Note: the PDK is modified. The flow below ran on IHP SG13G2 with a modified .lib file, in which the cells' delays, pin capacitances and power were randomly rescaled. The results are therefore not those of the original IHP SG13G2. The other PDK files (.lef, .gds, wire RC) are unchanged.

===== src/rtl/gshare_fetch_ctrl.sv =====
// gshare front-end control: PHT index formation, speculative GHR,
// in-flight branch FIFO, commit-time PHT update and mispredict repair.
module gshare_fetch_ctrl #(
    parameter int I_WIDTH = 7,
    parameter int DEPTH   = 8
) (
    input  logic               clk,
    input  logic               resetN,
    input  logic [31:0]        fetchPC,
    input  logic               branchFetch,
    output logic [I_WIDTH:0]   index,
    input  logic [1:0]         gshareState,
    output logic               predValid,
    output logic               predTaken,
    output logic               fetchStall,
    input  logic               commitValid,
    input  logic               commitTaken,
    input  logic               mispredict,
    output logic [I_WIDTH:0]   previousIndex,
    output logic [1:0]         newState,
    output logic               predictorWrite
);

    localparam int IW = I_WIDTH + 1;
    localparam int PW = $clog2(DEPTH);
    localparam int CW = PW + 1;

    logic [IW-1:0] ghr;
    logic [PW-1:0] head;
    logic [PW-1:0] tail;
    logic [PW-1:0] last;
    logic [CW-1:0] count;
    logic          pending;

    logic [IW-1:0] idx_q [DEPTH];
    logic [IW-1:0] ghr_q [DEPTH];
    logic [1:0]    st_q  [DEPTH];

    logic          do_commit;
    logic          flush;
    logic          accept;
    logic          bypass;
    logic [1:0]    head_st;
    logic [1:0]    upd_st;

    logic          unused_pc;
    assign unused_pc = ^{fetchPC[31:I_WIDTH+3], fetchPC[1:0]};

    assign index      = fetchPC[I_WIDTH+2:2] ^ ghr;
    assign fetchStall = (count == CW'(DEPTH));
    assign predValid  = pending;
    assign predTaken  = pending & gshareState[1];

    assign do_commit = commitValid && (count != '0);
    assign flush     = do_commit && mispredict;
    assign accept    = branchFetch && !fetchStall && !flush;

    // Head is the entry whose state is only arriving this cycle.
    assign bypass  = pending && (count == CW'(1));
    assign head_st = bypass ? gshareState : st_q[head];

    always_comb begin
        upd_st = head_st;
        if (commitTaken) begin
            if (head_st != 2'b11) upd_st = head_st + 2'd1;
        end else begin
            if (head_st != 2'b00) upd_st = head_st - 2'd1;
        end
    end

    always_ff @(posedge clk or negedge resetN) begin
        if (!resetN) begin
            ghr            <= '0;
            head           <= '0;
            tail           <= '0;
            last           <= '0;
            count          <= '0;
            pending        <= 1'b0;
            previousIndex  <= '0;
            newState       <= 2'b00;
            predictorWrite <= 1'b0;
        end else begin
            predictorWrite <= do_commit;
            if (do_commit) begin
                previousIndex <= idx_q[head];
                newState      <= upd_st;
            end
            if (flush) begin
                ghr     <= {ghr_q[head][IW-2:0], commitTaken};
                head    <= tail;
                count   <= '0;
                pending <= 1'b0;
            end else begin
                if (pending) ghr <= {ghr[IW-2:0], gshareState[1]};
                if (do_commit) head <= head + PW'(1);
                if (accept) begin
                    tail <= tail + PW'(1);
                    last <= tail;
                end
                count   <= count + CW'(accept) - CW'(do_commit);
                pending <= accept;
            end
        end
    end

    // Entry storage needs no reset: count gates every read.
    always_ff @(posedge clk) begin
        if (accept) begin
            idx_q[tail] <= index;
            ghr_q[tail] <= ghr;
            st_q[tail]  <= 2'b00;
        end
        if (pending && !flush) st_q[last] <= gshareState;
    end

endmodule


===== config.mk =====
export PLATFORM = ihp-sg13g2
export DESIGN_NAME = gshare_fetch_ctrl
export DESIGN_NICKNAME = d
export VERILOG_FILES = /design/src/rtl/gshare_fetch_ctrl.sv
export SDC_FILE = /design/constraint.sdc
export NUM_CORES = 1
export LEC_CHECK = 0
export BUFFER_PORTS_ARGS = -buffer_cell sg13g2_buf_4
export CORE_AREA = 24 24 182 201
export DETAILED_ROUTE_END_ITERATION = 7
export DIE_AREA = 0 0 206 225
export LIB_FILES = /design/modified/sg13g2_stdcell_typ_1p20V_25C.lib
export MAX_ROUTING_LAYER = Metal4
export PLACE_DENSITY = 0.78
export SLEW_MARGIN = 0
export SYNTH_ARGS = -nofsm -noshare
export SYNTH_HDL_FRONTEND = slang
export SYNTH_SLANG_ARGS = --single-unit

===== constraint.sdc =====
create_clock -name clk -period 1.7 [get_ports clk]
set_input_delay 0.085 -clock clk [delete_from_list [all_inputs] [get_ports clk]]
set_output_delay 0.085 -clock clk [all_outputs]
set_load 0.01 [all_outputs]

===== ihp-sg13g2_excerpts/config.mk =====
# Excerpt of ihp-sg13g2/config.mk
# The design's config.mk overrides what is set with ?=.
export DONT_USE_CELLS += \
sg13g2_lgcp_1 \
sg13g2_sighold \
sg13g2_slgcp_1 \
sg13g2_dfrbp_2
export MIN_ROUTING_LAYER    ?= Metal2
export MAX_ROUTING_LAYER    ?= Metal5

===== ihp-sg13g2_excerpts/tech.lef =====
# Excerpt of ihp-sg13g2/lef/sg13g2_tech.lef
LAYER Metal1
  TYPE ROUTING ;
  DIRECTION HORIZONTAL ;
  PITCH 0.42 ;
  WIDTH 0.16 ;
END Metal1
LAYER Metal2
  TYPE ROUTING ;
  DIRECTION VERTICAL ;
  PITCH 0.48 ;
  WIDTH 0.20 ;
END Metal2
LAYER Metal3
  TYPE ROUTING ;
  DIRECTION HORIZONTAL ;
  PITCH 0.42 ;
  WIDTH 0.20 ;
END Metal3
LAYER Metal4
  TYPE ROUTING ;
  DIRECTION VERTICAL ;
  PITCH 0.48 ;
  WIDTH 0.20 ;
END Metal4
LAYER Metal5
  TYPE ROUTING ;
  DIRECTION HORIZONTAL ;
  PITCH 0.42 ;
  WIDTH 0.20 ;
END Metal5
# Excerpt of ihp-sg13g2/lef/sg13g2_stdcell.lef
SITE CoreSite
  CLASS CORE ;
  SIZE 0.48 BY 3.78 ;
END CoreSite

===== ihp-sg13g2_excerpts/setRC.tcl =====
# Excerpt of ihp-sg13g2/setRC.tcl
# kohm/um and pF/um, for estimates until the routed wires are extracted.
set_layer_rc -layer Metal2 -resistance 2.53519E-03 -capacitance 1.69121E-04
set_layer_rc -layer Metal3 -resistance 1.54329E-03 -capacitance 1.82832E-04
set_layer_rc -layer Metal4 -resistance 6.31424E-04 -capacitance 1.66454E-04
set_layer_rc -layer Metal5 -resistance 6.84051E-04 -capacitance 8.57431E-05
set_wire_rc -signal -resistance 2.07259E-03 -capacitance 1.73072E-04
set_wire_rc -clock -resistance 2.48603E-03 -capacitance 1.44812E-04

===== ihp-sg13g2_excerpts/modified/cells.lib =====
/* modified .lib: these are not the original PDK's values */
/* An excerpt, not the whole library; the values are the modified ones that the flow read. Cells:
   for some kinds of gate, the type with the most total area after synthesis (run 1). Some cells of
   the worst setup path after synthesis (run 1) are included. Delay tables are given for some arcs
   of that path, cut to the rows and columns near its slews and loads. Of an arc's conditions, only
   those that set its delay on the path are kept. The other tables are samples, cut to their first
   index points. Other cells, attributes and tables are omitted. */
/* /design/modified/sg13g2_stdcell_typ_1p20V_25C.lib (modified) */
library (sg13g2_stdcell_typ_1p20V_25C) {
  delay_model : table_lookup;
  capacitive_load_unit (1,pf);
  leakage_power_unit : "1pW";
  time_unit : "1ns";
  voltage_unit : "1V";
  nom_voltage : 1.2;
  power_lut_template (POWER_7x7ds1) {
    variable_1 : input_transition_time;
    variable_2 : total_output_net_capacitance;
  }
  lu_table_template (TIMING_DELAY_7x7ds1) {
    variable_1 : input_net_transition;
    variable_2 : total_output_net_capacitance;
  }
  power_lut_template (passive_POWER_7x1ds1) {
    variable_1 : input_transition_time;
  }
  cell (sg13g2_a21oi_1) {
    area : 9.072;
    cell_leakage_power : 87.0025;
    pin (Y) {
      direction : "output";
      function : "!((A1*A2)+B1)";
      max_capacitance : 0.3;
      timing () {
        related_pin : "A1";
        timing_sense : negative_unate;
        timing_type : combinational;
        cell_rise (TIMING_DELAY_7x7ds1) {
          index_1 ("0.0186, 0.0966, 0.174");
          index_2 ("0.001, 0.0234, 0.039");
          values ( \
            "0.0431574, 0.164407, 0.247237", \
            "0.066836, 0.194269, 0.277489", \
            "0.0797977, 0.219376, 0.303655" \
          );
        }
      }
    }
    pin (A1) {
      direction : "input";
      capacitance : 0.00337559;
    }
    pin (A2) {
      direction : "input";
      capacitance : 0.00341543;
    }
    pin (B1) {
      direction : "input";
      capacitance : 0.00322368;
    }
  }
  cell (sg13g2_and2_1) {
    area : 9.072;
    cell_leakage_power : 129.353;
    pin (X) {
      direction : "output";
      function : "(A*B)";
      max_capacitance : 0.3;
      timing () {
        related_pin : "A";
        timing_sense : positive_unate;
        timing_type : combinational;
        cell_fall (TIMING_DELAY_7x7ds1) {
          index_1 ("0.0186, 0.0966");
          index_2 ("0.001, 0.0234");
          values ( \
            "0.0676566, 0.134758", \
            "0.107925, 0.176699" \
          );
        }
      }
    }
    pin (A) {
      direction : "input";
      capacitance : 0.00272054;
    }
    pin (B) {
      direction : "input";
      capacitance : 0.00271365;
    }
  }
  cell (sg13g2_buf_1) {
    area : 7.2576;
    cell_leakage_power : 97.079;
    pin (X) {
      direction : "output";
      function : "A";
      max_capacitance : 0.3;
    }
    pin (A) {
      direction : "input";
      capacitance : 0.00307821;
    }
  }
  cell (sg13g2_buf_4) {
    area : 14.5152;
    pin (X) {
      direction : "output";
      function : "A";
      max_capacitance : 1.2;
      timing () {
        related_pin : "A";
        timing_sense : positive_unate;
        timing_type : combinational;
        cell_fall (TIMING_DELAY_7x7ds1) {
          index_1 ("0.0186, 0.0966, 0.174");
          index_2 ("0.001, 0.0936");
          values ( \
            "0.0761824, 0.154508", \
            "0.121811, 0.201367", \
            "0.15192, 0.234022" \
          );
        }
      }
    }
    pin (A) {
      direction : "input";
      capacitance : 0.00503492;
    }
  }
  cell (sg13g2_dfrbpq_1) {
    area : 48.9888;
    cell_leakage_power : 316.52;
    pin (Q) {
      direction : "output";
      function : "IQ";
      max_capacitance : 0.3;
      timing () {
        related_pin : "CLK";
        timing_sense : non_unate;
        timing_type : rising_edge;
        cell_fall (TIMING_DELAY_7x7ds1) {
          index_1 ("0.0186, 0.0966");
          index_2 ("0.001, 0.0234");
          values ( \
            "0.229885, 0.311586", \
            "0.285922, 0.367811" \
          );
        }
      }
    }
    pin (CLK) {
      direction : "input";
      capacitance : 0.00401604;
      internal_power () {
        rise_power (passive_POWER_7x1ds1) {
          index_1 ("0.0186, 0.0966");
          values ( \
            "0.012041, 0.0116199" \
          );
        }
      }
    }
    pin (D) {
      direction : "input";
      capacitance : 0.00205845;
    }
    pin (RESET_B) {
      direction : "input";
      capacitance : 0.00737566;
    }
    ff (IQ,IQN) {
      clear : "RESET_B'";
      clocked_on : "CLK";
      next_state : "D";
    }
  }
  cell (sg13g2_inv_1) {
    area : 5.4432;
    cell_leakage_power : 64.8933;
    pin (Y) {
      direction : "output";
      function : "!(A)";
      max_capacitance : 0.3;
      timing () {
        related_pin : "A";
        timing_sense : negative_unate;
        timing_type : combinational;
        cell_rise (TIMING_DELAY_7x7ds1) {
          index_1 ("0.0186, 0.0966");
          index_2 ("0.001, 0.0234, 0.039");
          values ( \
            "0.0289962, 0.119705, 0.180673", \
            "0.0561651, 0.179604, 0.243002" \
          );
        }
      }
    }
    pin (A) {
      direction : "input";
      capacitance : 0.00312552;
    }
  }
  cell (sg13g2_mux2_1) {
    area : 18.144;
    cell_leakage_power : 194.608;
    pin (X) {
      direction : "output";
      function : "(!S*A0)+(S*A1)";
      max_capacitance : 0.3;
      timing () {
        related_pin : "S";
        timing_sense : negative_unate;
        timing_type : combinational;
        when : "(A0 * !A1)";
        cell_fall (TIMING_DELAY_7x7ds1) {
          index_1 ("0.0186, 0.0966");
          index_2 ("0.001, 0.0234, 0.039");
          values ( \
            "0.205138, 0.302932, 0.3564", \
            "0.254548, 0.352236, 0.405884" \
          );
        }
      }
      internal_power () {
        related_pin : "S";
        rise_power (POWER_7x7ds1) {
          index_1 ("0.0186, 0.0966, 0.174");
          index_2 ("0.001, 0.0234, 0.039");
          values ( \
            "0.0150674, 0.0156992, 0.0157449", \
            "0.0149158, 0.0155156, 0.0156125", \
            "0.014864, 0.0153463, 0.0154485" \
          );
        }
      }
    }
    pin (A0) {
      direction : "input";
      capacitance : 0.00344788;
    }
    pin (A1) {
      direction : "input";
      capacitance : 0.00357692;
    }
    pin (S) {
      direction : "input";
      capacitance : 0.00626238;
    }
  }
  cell (sg13g2_nand2_1) {
    area : 7.2576;
    cell_leakage_power : 97.4947;
    pin (Y) {
      direction : "output";
      function : "!(A*B)";
      max_capacitance : 0.3;
      timing () {
        related_pin : "A";
        timing_sense : negative_unate;
        timing_type : combinational;
        cell_rise (TIMING_DELAY_7x7ds1) {
          index_1 ("0.0186, 0.0966");
          index_2 ("0.001, 0.0234");
          values ( \
            "0.020219, 0.0773057", \
            "0.038898, 0.115267" \
          );
        }
      }
    }
    pin (A) {
      direction : "input";
      capacitance : 0.00427118;
    }
    pin (B) {
      direction : "input";
      capacitance : 0.00440762;
    }
  }
  cell (sg13g2_nor2_1) {
    area : 7.2576;
    cell_leakage_power : 48.9249;
    pin (Y) {
      direction : "output";
      function : "!(A+B)";
      max_capacitance : 0.3;
    }
    pin (A) {
      direction : "input";
      capacitance : 0.00410492;
    }
    pin (B) {
      direction : "input";
      capacitance : 0.00394073;
    }
  }
  cell (sg13g2_nor4_2) {
    area : 21.7728;
    pin (Y) {
      direction : "output";
      function : "!(A+B+C+D)";
      max_capacitance : 0.6;
      timing () {
        related_pin : "B";
        timing_sense : negative_unate;
        timing_type : combinational;
        cell_rise (TIMING_DELAY_7x7ds1) {
          index_1 ("0.0186, 0.0966");
          index_2 ("0.001, 0.0468");
          values ( \
            "0.105338, 0.377397", \
            "0.130454, 0.403829" \
          );
        }
      }
    }
    pin (A) {
      direction : "input";
      capacitance : 0.00777449;
    }
    pin (B) {
      direction : "input";
      capacitance : 0.00771817;
    }
    pin (C) {
      direction : "input";
      capacitance : 0.00765728;
    }
    pin (D) {
      direction : "input";
      capacitance : 0.00747086;
    }
  }
  cell (sg13g2_o21ai_1) {
    area : 9.072;
    cell_leakage_power : 160.833;
    pin (Y) {
      direction : "output";
      function : "!((A1+A2)*B1)";
      max_capacitance : 0.3;
      timing () {
        related_pin : "A1";
        timing_sense : negative_unate;
        timing_type : combinational;
        cell_rise (TIMING_DELAY_7x7ds1) {
          index_1 ("0.0186, 0.0966, 0.174");
          index_2 ("0.001, 0.0234, 0.039");
          values ( \
            "0.0995938, 0.333204, 0.493166", \
            "0.142069, 0.381488, 0.541871", \
            "0.169687, 0.42281, 0.583781" \
          );
        }
      }
      internal_power () {
        related_pin : "B1";
        rise_power (POWER_7x7ds1) {
          index_1 ("0.0186, 0.0966");
          index_2 ("0.001, 0.0234");
          values ( \
            "0.00193328, 0.00251954", \
            "0.0017582, 0.0022501" \
          );
        }
      }
    }
    pin (A1) {
      direction : "input";
      capacitance : 0.00448416;
    }
    pin (A2) {
      direction : "input";
      capacitance : 0.004443;
    }
    pin (B1) {
      direction : "input";
      capacitance : 0.00426881;
    }
  }
  cell (sg13g2_or4_1) {
    area : 14.5152;
    cell_leakage_power : 119.145;
    pin (X) {
      direction : "output";
      function : "(A+B+C+D)";
      max_capacitance : 0.3;
      timing () {
        related_pin : "A";
        timing_sense : positive_unate;
        timing_type : combinational;
        cell_fall (TIMING_DELAY_7x7ds1) {
          index_1 ("0.0186, 0.0966, 0.174");
          index_2 ("0.001, 0.0234");
          values ( \
            "0.167692, 0.245963", \
            "0.191259, 0.26951", \
            "0.208259, 0.287074" \
          );
        }
      }
    }
    pin (A) {
      direction : "input";
      capacitance : 0.00292427;
    }
    pin (B) {
      direction : "input";
      capacitance : 0.00282178;
    }
    pin (C) {
      direction : "input";
      capacitance : 0.00278476;
    }
    pin (D) {
      direction : "input";
      capacitance : 0.00269199;
    }
  }
  cell (sg13g2_tiehi) {
    area : 7.2576;
    cell_leakage_power : 56.9048;
    pin (L_HI) {
      direction : "output";
      function : "1";
    }
  }
  cell (sg13g2_xnor2_1) {
    area : 14.5152;
    cell_leakage_power : 118.808;
    pin (Y) {
      direction : "output";
      function : "!(A^B)";
      max_capacitance : 0.3;
      timing () {
        related_pin : "A";
        timing_sense : non_unate;
        timing_type : combinational;
        cell_rise (TIMING_DELAY_7x7ds1) {
          index_1 ("0.0186, 0.0966, 0.174");
          index_2 ("0.001, 0.0234, 0.039");
          values ( \
            "0.0500444, 0.171502, 0.254239", \
            "0.0753828, 0.201096, 0.284169", \
            "0.0911234, 0.226658, 0.310448" \
          );
        }
      }
    }
    pin (A) {
      direction : "input";
      capacitance : 0.00635262;
    }
    pin (B) {
      direction : "input";
      capacitance : 0.00574979;
    }
  }
}

The following results are with the modified .lib, not the original.
[Word level (Yosys, flattened, before mapping)]
Memories as Yosys holds them, arrays and structs flattened. A register that Yosys moved wholly into a read port is not among the register bits.
Index checks and enable logic that the tools add are counted.
Cells by class
  add/subtract/negate cells: 6
  reduce and logical (&&, ||, !) cells: 14
  muxes and demuxes: 14
  equality and inequality tests: 3
  bitwise logic cells: 3
Operators with widths (number)
  $mux W8: 2
  $mux W2: 4
  $xor A8 B8 Y8: 1
  $add A3 B1 Y3 const B: 2
  $logic_and A1 B1 Y1: 6
  $mux W3: 2
  $reduce_bool A2 Y1: 3
  $mux W1: 5
  $add A4 B1 Y4: 1
  $eq A4 B1 Y1 const B: 1
  $eq A4 B4 Y1 const B: 1
  $mux W4: 1
  $reduce_bool A4 Y1: 1
  $sub A4 B1 Y4: 1
  $logic_not A1 Y1: 3
  $add A2 B1 Y2 const B: 1
  $ne A2 B2 Y1 const B: 1
  $reduce_and A2 Y1: 1
  $sub A2 B1 Y2 const B: 1
  $and A1 B1 Y1: 1
  $not A1 Y1: 1
Word-level totals
  register bits after elaboration: 25
  input port bits: 40
  memory bits (writable): 144
  word-level logic and storage cells: 51
  output and inout port bits: 22
  memories: 3
Memories
  ghr_q: depth 8, bits a word 8, rd ports 1, clocked after Yosys merged registers in 0, wr ports 1, line 36  | logic [IW-1:0] ghr_q [DEPTH];
  idx_q: depth 8, bits a word 8, rd ports 1, clocked after Yosys merged registers in 1, wr ports 1, line 35  | logic [IW-1:0] idx_q [DEPTH];
  st_q: depth 8, bits a word 2, rd ports 1, clocked after Yosys merged registers in 0, wr ports 2, line 37  | logic [1:0] st_q [DEPTH];

[Logic depth before layout (Yosys ltp)]
Gate-level depths: netlist (run 1).
  word-level depth: 8
  gate-level depth with buffers: 9
  depth with buffers taken out: 6

[Worst setup path before layout (run 1)]
No wires, ideal clock.
  path type: register -> register
  from: register count[1]
  to: memory ghr_q[4][3] in the netlist's numbering
  buffers on the path: 3
  clock period less this slack: 1.798 ns
  slack: -0.098 ns
  setup time: 0.193 ns
  cell stages (with the launch flop): 8
  required time: 1.507 ns
  arrival: 1.605 ns
  cells stage by stage: dfrbpq_1 buf_4 or4_1 and2_1 buf_4 nor4_2 buf_8 mux2_1
On the way
  word-level cells in the longest chain between the ends: 7
  elaborated cells between the ends (all ways): 10
  those cells by class: 1 x eq/ne; 2 x mux; 7 x reduce/logical
RTL lines
  start, declared: line 32  | logic [CW-1:0] count;
  start signal, assigned: line 100  | count <= count + CW'(accept) - CW'(do_commit);
  $reduce_bool A4 Y1: line 54  | assign do_commit = commitValid && (count != '0);
  $logic_and A1 B1 Y1: line 54
  $logic_and A1 B1 Y1: line 55  | assign flush = do_commit && mispredict;
  $logic_not A1 Y1: line 56  | assign accept = branchFetch && !fetchStall && !flush;
  $logic_and A1 B1 Y1 *: line 56
  $mux W1 *: line 108  | if (accept) begin
  $mux W1 (not written as such) *: line 110  | ghr_q[tail] <= ghr;
  end, declared: line 36
Every way passes the cells marked *; elsewhere a longest branch is shown, timed or not.

[Worst setup path in the final report (run 1)]
  from: register head[0]
  to: register newState[0]
On the way
  word-level cells in the longest chain between the ends: 5
  elaborated cells between the ends (all ways): 9
  those cells by class: 2 x add/sub; 1 x eq/ne; 4 x mux; 1 x reduce/logical; 1 x memory
RTL lines
  start, declared: line 29  | logic [PW-1:0] head;
  start signal, assigned: line 90  | head <= tail;
  start signal, assigned: line 95  | if (do_commit) head <= head + PW'(1);
  $mem_v2 Z8 W2 *
  $mux W2 *: line 60  | assign head_st = bypass ? gshareState : st_q[head];
  $sub A2 B1 Y2, or another cell as far along: line 67  | if (head_st != 2'b00) upd_st = head_st - 2'd1;
  $mux W2, on equally long branches: line 67, 65
  $mux W2 *: line 64  | if (commitTaken) begin
  end signal, assigned: line 86  | newState <= upd_st;
  end, declared: line 20  | output logic [1:0] newState,
Marked as above.
A chain may end at the register's enable or synchronous reset.

[Cells and area after synthesis (run 1), for the excerpt's cell types]
Cells by type
  dfrbpq_1: number 169, area of all instances 8279.1 µm²
  mux2_1: number 81, area of all instances 1469.7 µm²
  o21ai_1: number 66, area of all instances 598.8 µm²
  a21oi_1: number 61, area of all instances 553.4 µm²
  nand2_1: number 56, area of all instances 406.4 µm²
  nor2_1: number 44, area of all instances 319.3 µm²
  buf_1: number 33, area of all instances 239.5 µm²
  buf_4: number 11, area of all instances 159.7 µm²
  xnor2_1: number 11, area of all instances 159.7 µm²
  inv_1: number 21, area of all instances 114.3 µm²
  or4_1: number 7, area of all instances 101.6 µm²
  and2_1: number 11, area of all instances 99.8 µm²
  nor4_2: number 2, area of all instances 43.5 µm²
  tiehi: number 1, area of all instances 7.3 µm²
  types not in the excerpt (16): number 115, area of all instances 2070.1 µm²
  all cells: number 689, area of all instances 14622.1 µm²

[Slew, load and delay along the worst setup path after synthesis (run 1)]
No wires, ideal clock.
Launch
  path type: register -> register
  clock arrival at the launching flip-flop: 0.0000 ns
Arcs
  dfrbpq_1: arc CLK to Q, edges rise to fall, input transition 0.0000 ns, fanout 1, load 0.0048 pF, cell delay 0.2304 ns, arrival at the output 0.2304 ns
  buf_4: arc A to X, edges fall to fall, input transition 0.0379 ns, fanout 8, load 0.0293 pF, cell delay 0.1115 ns, arrival at the output 0.3420 ns
  or4_1: arc A to X, edges fall to fall, input transition 0.0458 ns, fanout 3, load 0.0112 pF, cell delay 0.2114 ns, arrival at the output 0.5534 ns
  and2_1: arc A to X, edges fall to fall, input transition 0.0613 ns, fanout 1, load 0.0048 pF, cell delay 0.1013 ns, arrival at the output 0.6547 ns
  buf_4: arc A to X, edges fall to fall, input transition 0.0327 ns, fanout 10, load 0.0406 pF, cell delay 0.1180 ns, arrival at the output 0.7727 ns
  nor4_2: arc B to Y, edges fall to rise, input transition 0.0555 ns, fanout 7, load 0.0425 pF, cell delay 0.3644 ns, arrival at the output 1.1371 ns
  buf_8: arc A to X, edges rise to rise, input transition 0.4055 ns, fanout 10, load 0.0495 pF, cell delay 0.2286 ns, arrival at the output 1.3657 ns
  mux2_1: arc S to X, edges rise to fall, input transition 0.0649 ns, fanout 1, load 0.0021 pF, cell delay 0.2392 ns, arrival at the output 1.6048 ns
At the end point
  arrival: 1.6048 ns
  required time: 1.5066 ns
  slack: -0.0982 ns

The following results are with the modified .lib, not the original.
==> results.json, run 1 <==
{
  "fin_util": 0.680,
  "detail_route.iter0.violations": 231,
  "mostFrequentLayoutCells": "161 x dfrbpq_1, 136 x tiehi, 80 x mux2_1, 74 x buf_1, 66 x o21ai_1",
  "criticalPathCategory": "reg2reg",
  "tightest_slew_ns": 0.457,
  "cp_max_fo": 8,
  "busiest_layer": "Metal2",
  "viasPerCell": 5.81,
  "synth.avg_cell_area_sq_um": 21.2,
  "gp_congestion": 0.580,
  "yosys_most_used_dff": "dfrbpq_1",
  "wire_per_inst_um": 26.7,
  "violations": "max-fanout violations, negative setup slack",
  "num_vias": 5766,
  "fin_area_sq_um": 18700,
  "nNetsFinal": 1025,
  "max-vdd-ir-drop_uv": 14200,
  "clockBufferDepth": 3,
  "drt_pass1_iterations": 4,
  "cp.required_ns": 2.05,
  "endpoint_kind": "register",
  "synthCells": 689,
  "io_buffers": 37,
  "fillers": 1185,
  "start_kind": "register",
  "cts-root-buf": "buf_8",
  "die_area_sq_um": 46400,
  "ys_seq_area_frac": 0.566,
  "yosysWarnings": 1,
  "start_util": 0.533,
  "drv_cap": 0,
  "antenna_left": 0,
  "dp_hpwl_um": 18700,
  "die_x_um": 206,
  "area_delta_synth_final_pct": 27.6,
  "cp_cell_sequence": "buf_8 -> mux2_1 -> mux4_1 -> mux2_2 -> o21ai_1 -> o21ai_1",
  "grt.metal3_usage": 0.109,
  "finalClockSkew_ns": 0.0105,
  "period_minus_slack_ns": 1.77,
  "path_delay_family": "multiplexers",
  "finalSetupViolCount": 2,
  "grt_util_metal4": 0.00198,
  "grt_pass1_vias": 5955,
  "grt_pass1_wl_um": 41100,
  "power_mw": 21.8,
  "netlist_area_sq_um": 14600,
  "slowest_stage": "mux4_1",
  "min_path_type": "in2reg",
  "grt_max_degree": 17,
  "p_per_area_nw_per_um2": 1170,
  "drcViolationCount": 0,
  "cts_tree": "done",
  "clk_latency_ns": 0.54,
  "tap_cells": 0,
  "ys_ff_latch": 169,
  "clk_pin_slew_ns": 0.04,
  "drv_slew": 0,
  "layout-drive-gt1-share": 0.170,
  "cp_slowest_stage_delay_ns": 0.34,
  "fp.dieH_um": 225,
  "max_freq_ghz": 0.565,
  "clock_sinks": 169,
  "core_sq_um": 27500,
  "grt_use_total": 0.106,
  "rsz0062_at_grt": "true",
  "postLayoutSetupSlackWorst_ns": -0.0707,
  "row_count": 46,
  "use_metal2": 0.208,
  "drv_fanout": 1,
  "path_buf_inv": 1,
  "synthDistinctLibCells": 30,
  "io_pins": 62,
  "critPathArrivalTime_ns": 2.12,
  "cts_htree_levels": 5,
  "mostFrequentLayoutCell": "dfrbpq_1",
  "crit_top_cell": "o21ai_1",
  "wirelength_um": 26500,
  "slew_headroom": 0.818,
  "antenna_cells": 0,
  "grt_remaining_overflow": 0,
  "hold_viol_final": 0,
  "p_leak_nw": 646,
  "antenna_found_initial": 0,
  "status": "finished with violations",
  "fin_crit_sh": 1.04,
  "placed_cell_area_sq_um": 16500,
  "numCtsBuffers": 49
}
==> sequential cells by signal, summed over array words and instances, names as in the netlist <==
signal and cells:
predValid 1, previousIndex 8, predictorWrite 1, st_q 16, idx_q 64, tail 3
ghr 8, head 3, newState 2, ghr_q 56, count 4, last 3
==> through the flow <==
step | TNS (ns) | worst slack (ns) | hold WS [ns] | std cells
after CTS | -0.0249 | -0.0161 | 0.0385 | 974
after floorplan | -0.490 | -0.0554 | 0.228 | 824
after global placement | -0.0827 | -0.0738 | 0.352 | 893
final | -0.0779 | -0.0707 | 0.0357 | 992
after global routing | -0.658 | -0.113 | 0.000715 | 992
after detailed placement | -0.430 | -0.0919 | 0.351 | 893
==> power by group <==
| part | internal (mW) | total (mW) | switching, mW |
|---|---|---|---|
| clock | 3.92 | 5.58 | 1.66 |
| combinational | 4.20 | 6.78 | 2.58 |
| sequential | 8.61 | 9.47 | 0.861 |
| total | 16.7 | 21.8 | 5.10 |
==> repair_timing <==
item	in CTS	in global routing
endpoints found under the setup margin	45	59
endpoints found under the hold margin	24	0
resized for setup	20	22
setup buffers	12	20
pin swaps	9	7
hold buffers	11	0
==> synthesized netlist by cell type (4+ instances only) <==
| cell type | n | area (sq um) |
|---|---|---|
| a21o_1 | 4 | 50.8 |
| a21oi_1 | 61 | 553 |
| and2_1 | 11 | 99.8 |
| buf_1 | 33 | 240 |
| buf_2 | 21 | 191 |
| buf_4 | 11 | 160 |
| dfrbpq_1 | 169 | 8280 |
| inv_1 | 21 | 114 |
| mux2_1 | 81 | 1470 |
| mux4_1 | 32 | 1220 |
| nand2_1 | 56 | 406 |
| nand3_1 | 12 | 109 |
| nor2_1 | 44 | 319 |
| nor2b_1 | 20 | 181 |
| o21ai_1 | 66 | 599 |
| or4_1 | 7 | 102 |
| xnor2_1 | 11 | 160 |
==> cell families (layout without fill, tap and decap cells) <==
group / Yosys count / count (layout) / share of synthesized area
simple gates: 171 / 171 / 0.101
flops: 169 / 169 / 0.566
compound gates: 136 / 136 / 0.0865
mux: 113 / 113 / 0.184
buf+inv: 88 / 256 / 0.0514
xor+xnor: 11 / 11 / 0.0109
other cells: 1 / 136 / 0.000496
==> metal layers <==
layer	vias up	routed length (um)	share of wire
Metal5	-	0	0
Metal4	0	916	0.035
Metal3	138	10100	0.38
Metal2	2581	15400	0.58
Metal1	3047	-	-
==> worst reg2reg max path: cells and delay by family, from the launching register on <==
family,cells,stage delay [ns]
buf+inv,1,0.12
mux,3,0.86
compound gates,2,0.30
flops,1,0.30
==> path summary, 6_finish.rpt <==
path | from | depth (start not counted) | endpoint | slack, ns
max | head[0] | 6 | newState[0] | -0.07
min | fetchPC[8] | 4 | idx_q[6][6] | 0.04
max reg2reg | head[0] | 6 | newState[0] | -0.07
min reg2reg | idx_q[5][3] | 2 | idx_q[5][3] | 0.42
max in group asynchronous | resetN | 3 | ghr[7] | 0.77
min in group asynchronous | resetN | 2 | previousIndex[1] | 0.32
==> final cells by class <==
| type | instances | area [sq um] | share of cell area |
|---|---|---|---|
| clock buffer | 58 | 1590 | 0.0850 |
| multi-input combinational | 431 | 5600 | 0.300 |
| inverter | 21 | 118 | 0.00632 |
| tie | 136 | 987 | 0.0529 |
| timing repair buffer | 177 | 2070 | 0.111 |
| sequential | 169 | 8290 | 0.444 |
Note: power is estimated with default switching activity, not from simulation.
==> run 2, diff against run 1 <==
--- a/config.mk
+++ b/config.mk
@@ -6,9 +6,10 @@
 export NUM_CORES = 1
 export LEC_CHECK = 0
 export BUFFER_PORTS_ARGS = -buffer_cell sg13g2_buf_4
-export CORE_AREA = 24 24 182 201
+export CORE_AREA = 24 24 156 225
+export CTS_CLUSTER_DIAMETER = 50
 export DETAILED_ROUTE_END_ITERATION = 7
-export DIE_AREA = 0 0 206 225
+export DIE_AREA = 0 0 180 249
 export LIB_FILES = /design/modified/sg13g2_stdcell_typ_1p20V_25C.lib
 export MAX_ROUTING_LAYER = Metal4
 export PLACE_DENSITY = 0.78
==> constraint.sdc (replaced) <==
create_clock -name clk -period 2.2 [get_ports clk]
set_input_delay 0.11 -clock clk [delete_from_list [all_inputs] [get_ports clk]]
set_output_delay 0.11 -clock clk [all_outputs]
set_load 0.01 [all_outputs]
The following results are with the modified .lib, not the original.
==> results.json, run 2 (synthesis results as in run 1) <==
{
  "antenna_found_initial": 0,
  "detail_route.iter0.violations": 340,
  "nNetsFinal": 982,
  "viasPerCell": 6.17,
  "grt_max_degree": 17,
  "dr_wl_metal4_um": 1450,
  "fin_area_sq_um": 18000,
  "core_sq_um": 25900,
  "reg2regPathDepth": 5,
  "top_register": "idx_q",
  "cp.required_ns": 2.55,
  "finalClockSkew_ns": 0.0181,
  "p_per_area_nw_per_um2": 911,
  "violations": "max-fanout violations",
  "cts-root-buf": "buf_8",
  "slew_headroom": 0.817,
  "gp_congestion": 0.592,
  "numCtsBuffers": 49,
  "p_leak_nw": 588,
  "dp_hpwl_um": 19600,
  "largest_register_ffs": 64,
  "hold_viol_final": 0,
  "criticalPathCategory": "reg2reg",
  "cts_htree_levels": 5,
  "power_mw": 16.4,
  "cts_tree": "done",
  "layout-drive-gt1-share": 0.122,
  "wire_per_inst_um": 27.7,
  "placed_cell_area_sq_um": 16200,
  "grt_remaining_overflow": 0,
  "cp_slowest_stage_delay_ns": 0.40,
  "top_regs": "idx_q: 64 flops, ghr_q: 56 flops, st_q: 16 flops",
  "clk_latency_ns": 0.54,
  "antenna_left": 0,
  "drt-metal2-wl_um": 15100,
  "die_area_sq_um": 44800,
  "clock_sinks": 169,
  "cp_max_fo": 8,
  "fp.dieH_um": 249,
  "reg2reg_slack_ns": 0.14,
  "stdcell_count": 949,
  "slowest_stage": "buf_1",
  "hold_path.startpoint": "fetchPC[8]",
  "drv_slew": 0,
  "hold_depth": 4,
  "hold_slack_ns": 0.136,
  "io_buffers": 37,
  "tightest_slew_ns": 0.459,
  "mostFrequentLayoutCells": "168 x dfrbpq_1, 136 x tiehi, 81 x mux2_1, 66 x o21ai_1, 66 x buf_1",
  "mostFrequentLayoutCell": "dfrbpq_1",
  "hold-path-endpoint": "idx_q[6][6]",
  "finalSetupViolCount": 0,
  "io_pins": 62,
  "wirelength_um": 26300,
  "metal3WireLength_um": 9750,
  "clockBufferDepth": 3,
  "num_vias": 5860,
  "setup_tns_ns": 0,
  "critPathArrivalTime_ns": 2.40,
  "max-vdd-ir-drop_uv": 43100,
  "drcViolationCount": 0,
  "drv_cap": 0,
  "status": "finished with violations",
  "min_path_type": "in2reg",
  "grt_pass1_wl_um": 41600,
  "grt_pass1_vias": 5972,
  "rsz0062_at_grt": "false",
  "start_util": 0.564,
  "cp_cell_sequence": "or4_1 -> and2_1 -> nor4_2 -> buf_1 -> mux2_1",
  "antenna_cells": 0,
  "tap_cells": 0,
  "grt_use_total": 0.111,
  "r2r-start": "count[1]",
  "period_minus_slack_ns": 2.06,
  "rr_endpoint": "ghr_q[7][4]",
  "drt_pass1_iterations": 5,
  "drv_fanout": 1,
  "max_freq_ghz": 0.486,
  "clk_pin_slew_ns": 0.04,
  "fin_crit_sh": 0.936,
  "ff_latch_area_sq_um": 8280,
  "multi_input_area_sq_um": 5580,
  "endpoint_kind": "register",
  "die_x_um": 180,
  "row_count": 52,
  "area_delta_synth_final_pct": 23.3,
  "placed_cells": 877,
  "start_kind": "register",
  "fillers": 1067
}
==> run 2: changes by cell type in the layout (fill, tap and decap cells not counted), sizes merged <==
cell,change
dlygate4sd3,+4
buf,-47
==> run 2: how the worst max path moves through the flow <==
stage	start	end
3_3_place_gp	head[0]	newState[0]
3_5_place_dp	count[1]	idx_q[7][7]
5_1_grt	count[2]	idx_q[6][6]
2_1_floorplan	count[1]	ghr_q[4][3]
4_1_cts	count[1]	idx_q[7][7]
6_report	count[1]	ghr_q[7][4]
==> run 2: per-stage QoR <==
step	worst slack (ns)	util
5_1_grt	0.000926	0.695
3_5_place_dp	0.139	0.625
3_3_place_gp	0.142	0.625
6_report	0.141	0.695
4_1_cts	0.121	0.695
2_1_floorplan	0.402	-
==> run 2: worst max-delay path, delay by kind of cell (launching register included) <==
| kind | cells | cell delay, ns |
|---|---|---|
| simple gates | 3 | 0.75 |
| flops | 1 | 0.37 |
| buf+inv | 1 | 0.40 |
| mux | 1 | 0.36 |
==> run 2: power by group <==
group / internal [mW] / switching [mW]
Combinational: 2.91 / 1.90
Sequential: 6.64 / 0.683
Clock: 3.03 / 1.28
==> run 2: timing repair <==
action	in CTS	in global routing
gates resized for setup	0	2
endpoints found under the hold margin	25	0
endpoints found under the setup margin	0	4
setup buffers	0	0
hold buffers	14	0
==> run 2: routing by layer <==
layer,up-vias,GRT usage,part of all wire
Metal1,2956,-,-
Metal2,2712,0.225,0.57
Metal3,192,0.103,0.37
Metal5,-,-,0
Metal4,0,0.00710,0.055
==> run 2: area by class of cell <==
class	instances	area share
repair buffers	134	0.0820
multi-input cells	431	0.310
flip-flops and latches	169	0.459
inverters	21	0.00634
clock buffers	58	0.0879
tie cells	136	0.0547
